**config.mk**
```make
export PLATFORM = asap7
export DESIGN_NAME = ps2_key_sequencer
export DESIGN_NICKNAME = d
export VERILOG_FILES = /design/src/rtl/ps2_key_sequencer.sv
export SDC_FILE = /design/constraint.sdc
export NUM_CORES = 1
export LEC_CHECK = 0
export ABC_AREA = 1
export ABC_CLOCK_PERIOD_IN_PS = 490
export BUFFER_PORTS_ARGS = -buffer_cell BUFx3_ASAP7_75t_R
export CORE_UTILIZATION = 30
export CORNER = TC
export CTS_CLUSTER_SIZE = 20
export DETAILED_ROUTE_END_ITERATION = 12
export GPL_TIMING_DRIVEN = 0
export HOLD_SLACK_MARGIN = 15.0
export PLACE_DENSITY = 0.49
export SLEW_MARGIN = 40
export SYNTH_ARGS = -nofsm -noshare
export SYNTH_HDL_FRONTEND = slang
export SYNTH_SLANG_ARGS = --single-unit
```
**constraint.sdc**
```tcl
# times in ps, capacitances in fF
create_clock -name clk_i -period 490 [get_ports clk_i]
set_clock_uncertainty 5 [all_clocks]
set_input_delay 24.5 -clock clk_i [delete_from_list [all_inputs] [get_ports clk_i]]
set_output_delay 24.5 -clock clk_i [all_outputs]
set_load 2 [all_outputs]
```
**src/rtl/ps2_key_sequencer.sv**
```systemverilog
// ps2_key_sequencer
//
// Sits between a byte-level PS/2 receiver and a scan-code-to-ASCII decoder.
// Raw scan-code bytes pass through a prefix FSM that tracks E0 (extended) and
// F0 (break). Each complete make code is shown to the decoder for exactly one
// cycle as a 10-bit {ext, brk, code} word. Between make codes, key_code_o
// holds the neutral word 10'h300, which the decoder ignores. Break sequences
// are consumed without emitting anything. ASCII results from the decoder go
// into a show-ahead FIFO that the CPU drains with rd_en_i.
//
// Ports:
//   clk_i              system clock, rising edge
//   rst_i              synchronous active-high reset
//   ps2_byte_valid_i   one-cycle strobe qualifying ps2_byte_i
//   ps2_byte_i         raw scan-code byte
//   key_code_o         decoder input word {ext, brk, code}, idles at 10'h300
//   ascii_valid_i      decoder result strobe
//   ascii_in_i         decoder ASCII result
//   rd_en_i            CPU pop strobe
//   rd_data_o          FIFO head (show-ahead)
//   empty_o / full_o   FIFO status
//   count_o            FIFO occupancy
//   overflow_o         sticky; a character was dropped while full
//   clr_ovf_i          clears overflow_o (a new overflow in the same cycle wins)

module ps2_key_sequencer #(
    parameter int unsigned DEPTH       = 8,
    parameter int unsigned TIMEOUT_CYC = 100000
) (
    input  logic                       clk_i,
    input  logic                       rst_i,
    input  logic                       ps2_byte_valid_i,
    input  logic [7:0]                 ps2_byte_i,
    output logic [9:0]                 key_code_o,
    input  logic                       ascii_valid_i,
    input  logic [7:0]                 ascii_in_i,
    input  logic                       rd_en_i,
    output logic [7:0]                 rd_data_o,
    output logic                       empty_o,
    output logic                       full_o,
    output logic [$clog2(DEPTH):0]     count_o,
    output logic                       overflow_o,
    input  logic                       clr_ovf_i
);

    localparam int unsigned AW = $clog2(DEPTH);
    localparam int unsigned TW = (TIMEOUT_CYC > 1) ? $clog2(TIMEOUT_CYC) : 1;

    localparam logic [9:0]    KeyIdle  = 10'h300;
    localparam logic [TW-1:0] TmoLimit = TW'(TIMEOUT_CYC - 1);
    localparam logic [AW:0]   CntFull  = (AW + 1)'(DEPTH);

    // ------------------------------------------------------------------
    // Prefix FSM
    // ------------------------------------------------------------------
    typedef enum logic [1:0] {
        StIdle,
        StExt,
        StBrk,
        StExtBrk
    } state_e;

    state_e        state_q, state_d;
    logic [TW-1:0] tmo_q, tmo_d;
    logic [9:0]    key_code_q, key_code_d;

    // Bytes with no meaning as a key press (BAT result, ACK, echo, resend,
    // errors, Pause prefix) are dropped while idle.
    function automatic logic is_ignored(input logic [7:0] b);
        logic ign;
        case (b)
            8'hAA, 8'hFA, 8'hEE, 8'hFE, 8'h00, 8'hFF, 8'hE1: ign = 1'b1;
            default:                                          ign = 1'b0;
        endcase
        return ign;
    endfunction

    always_comb begin
        state_d    = state_q;
        tmo_d      = tmo_q;
        key_code_d = KeyIdle;

        if (ps2_byte_valid_i) begin
            tmo_d = '0;
            unique case (state_q)
                StIdle: begin
                    if (ps2_byte_i == 8'hE0) begin
                        state_d = StExt;
                    end else if (ps2_byte_i == 8'hF0) begin
                        state_d = StBrk;
                    end else if (!is_ignored(ps2_byte_i)) begin
                        key_code_d = {2'b00, ps2_byte_i};
                    end
                end
                StExt: begin
                    if (ps2_byte_i == 8'hF0) begin
                        state_d = StExtBrk;
                    end else if (ps2_byte_i != 8'hE0) begin
                        key_code_d = {2'b10, ps2_byte_i};
                        state_d    = StIdle;
                    end
                end
                StBrk, StExtBrk: begin
                    // Released key code: swallowed.
                    state_d = StIdle;
                end
                default: state_d = StIdle;
            endcase
        end else if (state_q != StIdle) begin
            // A stalled prefix (lost byte) must not poison the next key.
            if (tmo_q == TmoLimit) begin
                state_d = StIdle;
                tmo_d   = '0;
            end else begin
                tmo_d = tmo_q + 1'b1;
            end
        end else begin
            tmo_d = '0;
        end
    end

    always_ff @(posedge clk_i) begin
        if (rst_i) begin
            state_q    <= StIdle;
            tmo_q      <= '0;
            key_code_q <= KeyIdle;
        end else begin
            state_q    <= state_d;
            tmo_q      <= tmo_d;
            key_code_q <= key_code_d;
        end
    end

    assign key_code_o = key_code_q;

    // ------------------------------------------------------------------
    // Character FIFO
    // ------------------------------------------------------------------
    logic [7:0]    mem_q [DEPTH];
    logic [AW-1:0] wr_ptr_q, wr_ptr_d;
    logic [AW-1:0] rd_ptr_q, rd_ptr_d;
    logic [AW:0]   count_q, count_d;
    logic          ovf_q, ovf_d;
    logic          empty, full;
    logic          push_ok, pop_ok;

    assign empty = (count_q == '0);
    assign full  = (count_q == CntFull);

    // When full, a simultaneous pop frees the slot the push needs.
    assign pop_ok  = rd_en_i & ~empty;
    assign push_ok = ascii_valid_i & (~full | rd_en_i);

    always_comb begin
        wr_ptr_d = wr_ptr_q;
        rd_ptr_d = rd_ptr_q;
        count_d  = count_q;
        ovf_d    = ovf_q;

        if (push_ok) begin
            wr_ptr_d = wr_ptr_q + 1'b1;
        end
        if (pop_ok) begin
            rd_ptr_d = rd_ptr_q + 1'b1;
        end

        unique case ({push_ok, pop_ok})
            2'b10:   count_d = count_q + 1'b1;
            2'b01:   count_d = count_q - 1'b1;
            default: count_d = count_q;
        endcase

        if (clr_ovf_i) begin
            ovf_d = 1'b0;
        end
        if (ascii_valid_i && full && !rd_en_i) begin
            ovf_d = 1'b1;
        end
    end

    always_ff @(posedge clk_i) begin
        if (rst_i) begin
            wr_ptr_q <= '0;
            rd_ptr_q <= '0;
            count_q  <= '0;
            ovf_q    <= 1'b0;
        end else begin
            wr_ptr_q <= wr_ptr_d;
            rd_ptr_q <= rd_ptr_d;
            count_q  <= count_d;
            ovf_q    <= ovf_d;
        end
    end

    // Storage needs no reset; contents are unreachable until written.
    always_ff @(posedge clk_i) begin
        if (push_ok) begin
            mem_q[wr_ptr_q] <= ascii_in_i;
        end
    end

    assign rd_data_o  = mem_q[rd_ptr_q];
    assign empty_o    = empty;
    assign full_o     = full;
    assign count_o    = count_q;
    assign overflow_o = ovf_q;

endmodule

```
==> metrics.txt, run 1 <==
outcome=completed; CTS tree=done; Initial Util=0.3054; share of cells above drive strength 1=0.2731; worst slew margin relative to its limit=0.7216; Max Slew Vio Count=0; P per Cell Area=8675 mW/mm^2; P_leak=77.64 nW; Worst Slack Setup Final=123.3 ps; Mapped Area=75.92 um^2; Die H=17.91 um; most common cell after layout, fill and taps aside=AO21x1; Top cell by count, worst path=AO21x1; min Tclk post-route=366.7 ps; H-tree depth=3; slew of the pin with the lowest slew margin=89.08 ps; Core Footprint=248.6 um^2; Net Count, Synth=628; number of nets with antenna violations after routing=0; RSZ-0062 raised after global routing=no; Reg area=31.20 um^2; Multi-input gate area=39.56 um^2; 1st-iter DRT viols=37; Via density=6.113; critical path peak fanout=10; Critical Path Start Type=register; max incr delay on CP=55 ps; worst hold path type=input pin to register; post-synthesis cell type count=26; Max-Cap Viols=0; Filler Cell Count=1,233; most frequent cells in the layout=AO21x1, DFFHQNx1, NOR2x1; # clock sinks=107; Congestion Overflow GR=0; Worst path slowest cell=DFFHQNx1; Chip Width=17.91 um; Critical Path RT=461 ps; post-layout net count=754; maximum clock path buffer count=2; Fmax achieved=2727 MHz; Yosys Warn Count=1; vias in the first global route=5,209; area added between synthesis and finish=19.13%; critical path class=register to output port; Remaining DRCs=0; Detail Placement HPWL=1107 um; Routed Wire Length=1527 um; Clock Pin Slew Worst Setup and Hold Paths=34 ps; Post-Route Setup TNS=0 ps; gpl congestion=0.5062; crit-path cells=BUFx2 > INVx1 > BUFx2 > AO21x1 > AO21x1 > AO21x1 > NAND2x1 > BUFx3; synthesized area per cell=0.1255 um^2; post-synthesis sequential area ratio=0.4110; largest net degree at the start of global routing=19; worst skew pair latency=69 ps; IO Count=47; DIE AREA=320.7 um^2; clk root buf=BUFx4; Antenna Diode Count=0; pre-CTS setup slack=159.9 ps; synthesized flop and latch total=107; top cells by area, synth=DFFHQNx1, AO21x1, NOR2x1; Synth area leader=DFFHQNx1; Setup Fix Bufs, Post-CTS=0; routed wire length per instance=1.792 um; Post-Synthesis Cells=605; Hold Fails Final Rpt=0; Post-CTS Resized=0; total track usage=0.05991; Max VDD drop=2939 uV; # setup viols final=0; first-pass GRT wire length=2472 um; CP Data Arrival Time=337 ps; element type at the critical path end=output port; TritonCTS Buffers=9; Final Cycle Share=0.7483; DRT Pass-1 Iters=3; CTS hold repair buffers=65; post-synth top area share=0.4110; Row Count=58; Buffers on Ports=44; DR vias=5,208
-- state kept, by name, indices dropped and copies added, names as in the netlist, named ones only --
signal and cells:
wr_ptr_q 3, overflow_o 1, rd_ptr_q 3, count_o 4
key_code_o 10, state_q 2, tmo_q 17, mem_q 64
-- stage by stage --
step	area [um^2]	std cells	utilization	power (W)	hold slack, ps
6_report	90.44	852	0.3638	0.0007845	18.61
5_1_grt	90.44	852	0.3638	0.0008125	16.62
4_1_cts	90.00	846	0.3620	0.0007910	15.04
3_5_place_dp	83.15	765	0.3344	0.0006229	49.07
3_3_place_gp	83.15	765	0.3344	0.0006212	48.89
2_1_floorplan	75.92	605	-	0.0005698	26.74
-- logic make-up (layout without fill, tap and decap cells) --
kind of cell    count (synthesis)  after routing  synth area share
fa+ha+maj                       1              1          0.002689
buf+inv                        87            218           0.06799
simple gates                  210            210            0.2698
xor+xnor                        2              2          0.004225
compound gates                198            198            0.2443
flops                         107            107            0.4110
-- layout make-up --
cell class / instances / area share
buffer: 24 / 0.02579
clock buffer: 12 / 0.01854
clock inverter: 4 / 0.004836
inverter: 63 / 0.03128
multi-input combinational: 411 / 0.4374
sequential: 107 / 0.3450
tap: 116 / 0.03740
timing repair buffer: 115 / 0.09979
-- worst max-delay path, delay by kind of cell (launching register included) --
family,cells,cell delay (ps)
compound gates,3,74
buf+inv,4,123
flops,1,55
simple gates,1,14
-- routing by layer --
layer	GRT usage	part of all wire	routed length, um
M4	0.01619	0.048	73
M7	0	0	0
M6	0	0	0
M5	0.01196	0.018	27
M3	0.1246	0.50	766
M2	0.1378	0.43	660
-- final timing paths --
path	cells after the start	startpoint	slack (ps)	end
hold / removal	5	ps2_byte_valid_i	19	state_q[0]
hold reg to reg	1	tmo_q[15]	52	tmo_q[15]
setup reg to reg	8	count_o[0]	159	mem_q[1][5]
setup / recovery	8	register	123	rd_data_o[3]
-- where the power goes --
group	leakage (nW)	internal (W)	total, W	switching (W)
clock	2.80	0.0000714	0.000164	0.0000922
combinational	51.0	0.000134	0.000248	0.000114
sequential	23.9	0.000337	0.000373	0.0000355
-- cells in the mapped netlist, drive strengths merged --
master,number
XOR2,2
OAI21,13
NOR2,105
OA21,9
AND2,14
AO21,155
INV,63
AOI21,21
AND4,2
NAND3,9
NOR3,9
FA,1
NAND2,48
OR3,3
BUF,24
DFFHQN,107
AND3,20
(Power assumes the default switching activity.)
==> inputs of run 2 (changes only) <==
--- a/config.mk
+++ b/config.mk
@@ -6,7 +6,7 @@
 export NUM_CORES = 1
 export LEC_CHECK = 0
 export ABC_AREA = 1
-export ABC_CLOCK_PERIOD_IN_PS = 490
+export ABC_CLOCK_PERIOD_IN_PS = 350
 export BUFFER_PORTS_ARGS = -buffer_cell BUFx3_ASAP7_75t_R
 export CORE_UTILIZATION = 30
 export CORNER = TC
==> constraint.sdc (replaced) <==
# times in ps, capacitances in fF
create_clock -name clk_i -period 350 [get_ports clk_i]
set_clock_uncertainty 5 [all_clocks]
set_input_delay 17.5 -clock clk_i [delete_from_list [all_inputs] [get_ports clk_i]]
set_output_delay 17.5 -clock clk_i [all_outputs]
set_load 2 [all_outputs]
==> run 2 against run 1 <==
  * First-iteration DRC count is 11% lower
  * Cell count grew 1.1%
  * Combinational power up 43%
  * Clock-buffer cell count did not move
  * Sequential power is 40% higher
  * Clock power rose by 40%
  * Hold slack gained 3.0 ps
  * Sequential cell count unchanged
  * Total power grew 41%
  * Largest cell class unchanged
==> metrics.txt, run 2 (synthesis results as in run 1) <==
Via density=6.101; worst hold stages=5; Routed Wire Length=1537 um; H-tree depth=3; Remaining DRCs=0; DR vias=5,253; Clock Pin Slew Worst Setup and Hold Paths=32 ps; flop2flop setup slack=16 ps; # setup viols final=0; CP Data Arrival Time=398 ps; Top reg by flops=mem_q; element type at the critical path end=register; Detail Placement HPWL=1107 um; Chip Width=17.91 um; max reg flops=64; Hold Fails Final Rpt=0; Die H=17.91 um; min Tclk post-route=333.6 ps; DIE AREA=320.7 um^2; M2 wire length=663 um; RR Startpoint=count_o[0]; worst slew margin relative to its limit=0.7234; Worst Slack Setup Final=16.42 ps; Hold Startpoint=ps2_byte_i[7]; Row Count=58; RSZ-0062 raised after global routing=no; worst skew pair latency=68 ps; pre-CTS setup slack=19.94 ps; Crit. Startpoint=count_o[0]; CTS tree=done; outcome=completed; worst hold path type=input pin to register; slew of the pin with the lowest slew margin=88.52 ps; routed wire length per instance=1.785 um; 1st-iter DRT viols=33; Max-Cap Viols=0; sequential power share=0.472; number of nets with antenna violations after routing=0; area added between synthesis and finish=20.07%; TritonCTS Buffers=9; gpl congestion=0.5062; Congestion Overflow GR=0; Max VDD drop=4126 uV; # clock sinks=107; Psw=0.0003398 W; critical path peak fanout=10; largest net degree at the start of global routing=19; Comb pwr share=0.321; Critical Path RT=414 ps; Clk pwr share=0.207; Initial Util=0.3054; DRT Pass-1 Iters=3; vias in the first global route=5,268; M3 WL post-DR=769 um; Max Slew Vio Count=0; Core Footprint=248.6 um^2; Final Cycle Share=0.9531; Reg-to-Reg End=mem_q[0][7]; R2R depth=9; first-pass GRT wire length=2493 um; Hold Path Sink=key_code_o[4]; clk root buf=BUFx4; critical path class=register to register; most frequent cells in the layout=AO21x1, DFFHQNx1, NOR2x1; share of cells above drive strength 1=0.2832; total track usage=0.06036; maximum clock path buffer count=2; Buffers on Ports=44; IO Count=47; P per Cell Area=12,110 mW/mm^2; WL M4=76 um; Critical Path Start Type=register; Post-Route Setup TNS=0 ps; most common cell after layout, fill and taps aside=AO21x1; Antenna Diode Count=0; P_int=0.0007643 W; Fmax achieved=2998 MHz; post-layout net count=763; P_leak=78.62 nW; switching share of power=0.3077
==> run 2: worst max-delay path, cell delays in order, from the launching register on <==
cell	delay [ps]
DFFHQNx1	74
NAND2x2	29
NOR3x2	18
AOI21x1	40
NAND2x2	36
NOR2x2	37
BUFx4f	35
NOR2x1	12
AO21x1	23
BUFx2	19
==> run 2: metrics by stage <==
| step | hold slack [ps] | instances | util | total power [W] | instance area [um^2] |
|---|---|---|---|---|---|
| after floorplan | 19.74 | 605 | - | 0.0007977 | 75.92 |
| after global placement | 41.89 | 765 | 0.3344 | 0.0008696 | 83.15 |
| after detailed placement | 42.07 | 765 | 0.3344 | 0.0008720 | 83.15 |
| after CTS | 17.94 | 861 | 0.3666 | 0.001114 | 91.14 |
| after global routing | 18.34 | 861 | 0.3666 | 0.001144 | 91.15 |
| final | 21.65 | 861 | 0.3666 | 0.001104 | 91.15 |
==> run 2: timing repair <==
| action | in CTS | in global routing |
|---|---|---|
| resized for setup | 2 | 1 |
| hold endpoints to repair | 89 | 0 |
| endpoints found under the setup margin | 8 | 8 |
| gates cloned | 0 | 0 |
| hold buffers | 79 | 0 |
| setup buffers | 1 | 0 |
==> run 2: final cells by class <==
class | count | area, um^2
repair buffers | 124 | 9.696
inverters | 63 | 2.843
fillers | 1226 | 157.5
clock buffers | 12 | 1.677
clock inverters | 4 | 0.4374
plain buffers | 24 | 2.362
well taps | 116 | 3.383
flip-flops and latches | 107 | 31.20
multi-input cells | 411 | 39.56
==> run 2: how the worst max path moves through the flow <==
stage                               to  depth (start not counted)
final                      mem_q[0][7]                          9
after global routing       mem_q[0][7]                          9
after CTS                 rd_data_o[4]                          8
after detailed placement    count_o[2]                         11
after global placement      count_o[2]                         11
after floorplan             count_o[2]                         11
==> run 2: per-layer routing <==
layer	part of all wire	vias to the layer above	GRT usage
M5	0.018	0	0.01196
M3	0.50	171	0.1260
M6	0	0	0
M1	-	2241	-
M7	0	-	0
M2	0.43	2801	0.1384
M4	0.049	40	0.01619
==> run 2: power groups by stage <==
stage	sequential, W	combinational [W]	clock [W]
2_1_floorplan	0.000533	0.000265	0
3_3_place_gp	0.000539	0.000331	0
3_5_place_dp	0.000539	0.000334	0
4_1_cts	0.000521	0.000357	0.000236
5_1_grt	0.000525	0.000373	0.000246
6_report	0.000521	0.000354	0.000229
==> inputs of run 3 (changes only) <==
--- a/config.mk
+++ b/config.mk
@@ -6,15 +6,15 @@
 export NUM_CORES = 1
 export LEC_CHECK = 0
 export ABC_AREA = 1
-export ABC_CLOCK_PERIOD_IN_PS = 350
+export ABC_CLOCK_PERIOD_IN_PS = 280
 export BUFFER_PORTS_ARGS = -buffer_cell BUFx3_ASAP7_75t_R
-export CORE_UTILIZATION = 30
+export CORE_UTILIZATION = 45
 export CORNER = TC
 export CTS_CLUSTER_SIZE = 20
 export DETAILED_ROUTE_END_ITERATION = 12
 export GPL_TIMING_DRIVEN = 0
 export HOLD_SLACK_MARGIN = 15.0
-export PLACE_DENSITY = 0.49
+export PLACE_DENSITY = 0.68
 export SLEW_MARGIN = 40
 export SYNTH_ARGS = -nofsm -noshare
 export SYNTH_HDL_FRONTEND = slang
==> constraint.sdc (replaced) <==
# times in ps, capacitances in fF
create_clock -name clk_i -period 280 [get_ports clk_i]
set_clock_uncertainty 5 [all_clocks]
set_input_delay 14 -clock clk_i [delete_from_list [all_inputs] [get_ports clk_i]]
set_output_delay 14 -clock clk_i [all_outputs]
set_load 2 [all_outputs]
==> run 3 against run 2 <==
  * The run now ends with setup timing unresolved
  * Sequential power up 27%
  * First-iteration DRC count rose to 4.2 times the previous value
  * Global-route usage up 2.3 points
  * Setup slack worse by 46 ps
  * Non-clock buffer count up 40
  * Sequential cell count unchanged
  * Clock power up 16%
  * Utilization up 23 points
  * Largest power group unchanged
==> metrics.txt, run 3 (synthesis results as in run 1) <==
largest net degree at the start of global routing=18; Initial Util=0.4616; RSZ-0062 raised after global routing=yes; Post-DP Area=82.80 um^2; TritonCTS Buffers=9; Max VDD drop=5058 uV; Detail Placement HPWL=1015 um; Critical Path Start Type=register; Hold Fails Final Rpt=0; min Tclk post-route=309.2 ps; vias in the first global route=5,316; element type at the critical path end=output port; area added between synthesis and finish=28.63%; Worst Slack Setup Final=-29.21 ps; critical path peak fanout=8; number of nets with antenna violations after routing=0; Congestion Overflow GR=0; P_int=0.0009848 W; P per Cell Area=14,640 mW/mm^2; worst skew pair latency=67 ps; Buf+Inv Stages, Crit Path=4; max incr delay on CP=59 ps; Core Footprint=164.5 um^2; Top cell by count, worst path=AO21x1; Via density=6.246; WL M4=99 um; IO Count=47; fin area=97.66 um^2; CP delay by family, top=buffers and inverters; CP Data Arrival Time=290 ps; DRT Pass-1 Iters=4; highest metal used=M5; Clock Pin Slew Worst Setup and Hold Paths=31 ps; failing checks=setup timing; outcome=finished with violations; 1st-iter DRT viols=137; H-tree depth=3; DIE AREA=224.6 um^2; total track usage=0.08332; Psw=0.0004449 W; Clk pwr share=0.186; Critical Path RT=261 ps; Chip Width=14.99 um; Max Slew Vio Count=0; Top reg by flops=mem_q; crit-path cells=BUFx6f > INVx6 > BUFx6f > AO21x1 > AO21x1 > AO21x1 > NAND2x1 > BUFx3; Antenna Diode Count=0; gpl congestion=0.6141; Row Count=47; Remaining DRCs=0; Final Cycle Share=1.104; critical path class=register to output port; Comb pwr share=0.350; Die H=14.99 um; Routed Wire Length=1520 um; sequential power share=0.464; first-pass GRT wire length=2443 um; Worst path slowest cell=DFFHQNx1; P_leak=93.73 nW; share of cells above drive strength 1=0.3661; most common cell after layout, fill and taps aside=AO21x1; worst slew margin relative to its limit=0.7375; Filler Cell Count=862; # setup viols final=23; clk root buf=BUFx4; slew of the pin with the lowest slew margin=84.01 ps; Post-Route Setup TNS=-263.6 ps; CTS tree=done; post-layout net count=803; M2 wire length=587 um; Max-Cap Viols=0; RR Startpoint=count_o[1]; routed wire length per instance=1.731 um; Hold Startpoint=ps2_byte_i[7]; most frequent cells in the layout=AO21x1, DFFHQNx1, BUFx2; max reg flops=64; M3 WL post-DR=784 um; Fmax achieved=3234 MHz; worst hold path type=input pin to register; switching share of power=0.3111; maximum clock path buffer count=2; Buffers on Ports=44; # clock sinks=107; DR vias=5,484
run 3: routing by layer:
metal	track usage	vias to the layer above
M1	-	2321
M2	0.1828	2884
M3	0.1726	229
M4	0.02184	50
M5	0.02672	0
M6	0	0
M7	0	-
run 3: area by class of cell:
cell class / count / area (um^2) / area share
tap: 94 / 2.741 / 0.02807
clock inverter: 4 / 0.3791 / 0.003882
timing repair buffer: 165 / 14.36 / 0.1471
multi-input combinational: 411 / 41.49 / 0.4249
inverter: 63 / 2.960 / 0.03031
buffer: 23 / 3.047 / 0.03120
sequential: 107 / 31.20 / 0.3195
clock buffer: 11 / 1.473 / 0.01508
run 3: per-stage QoR:
stage / util / worst slack (ps) / cells / hold slack (ps) / total power [W]
global placement: 0.5035 / -26.77 / 743 / 38.20 / 0.001083
CTS: 0.5737 / -27.20 / 863 / 15.31 / 0.001400
global route: 0.5938 / -41.01 / 878 / 16.87 / 0.001470
detailed placement: 0.5035 / -28.19 / 743 / 38.46 / 0.001088
finish: 0.5938 / -29.21 / 878 / 19.89 / 0.001430
floorplan: - / -16.01 / 605 / 16.24 / 0.0009998
run 3: worst paths after layout:
kind | to | slack [ps] | cells after the start
setup reg to reg | mem_q[7][0] | -9 | 8
hold reg to reg | tmo_q[15] | 52 | 1
setup / recovery | rd_data_o[6] | -29 | 8
hold / removal | key_code_o[4] | 20 | 5
run 3: worst register-to-register path: cells and delay by family, from the launching register on:
family / cells / stage delay, ps
AND/OR/NAND/NOR: 5 / 126
buffers and inverters: 1 / 31
flip-flops: 1 / 71
AO/OA/AOI/OAI: 2 / 56
run 3: timing repair:
action,in CTS,in global routing
endpoints found under the hold margin,87,0
setup buffers,31,9
setup endpoints to repair,87,90
hold buffers,71,0
cloned,3,7
pin swaps,14,18
resized for setup,34,43
run 3: power groups by stage:
stage          Combinational [W]  Sequential, W  Clock [W]
2_1_floorplan           0.000334       0.000666          0
3_3_place_gp            0.000410       0.000673          0
3_5_place_dp            0.000415       0.000673          0
4_1_cts                 0.000479       0.000652   0.000268
5_1_grt                 0.000521       0.000668   0.000281
6_report                0.000501       0.000663   0.000266
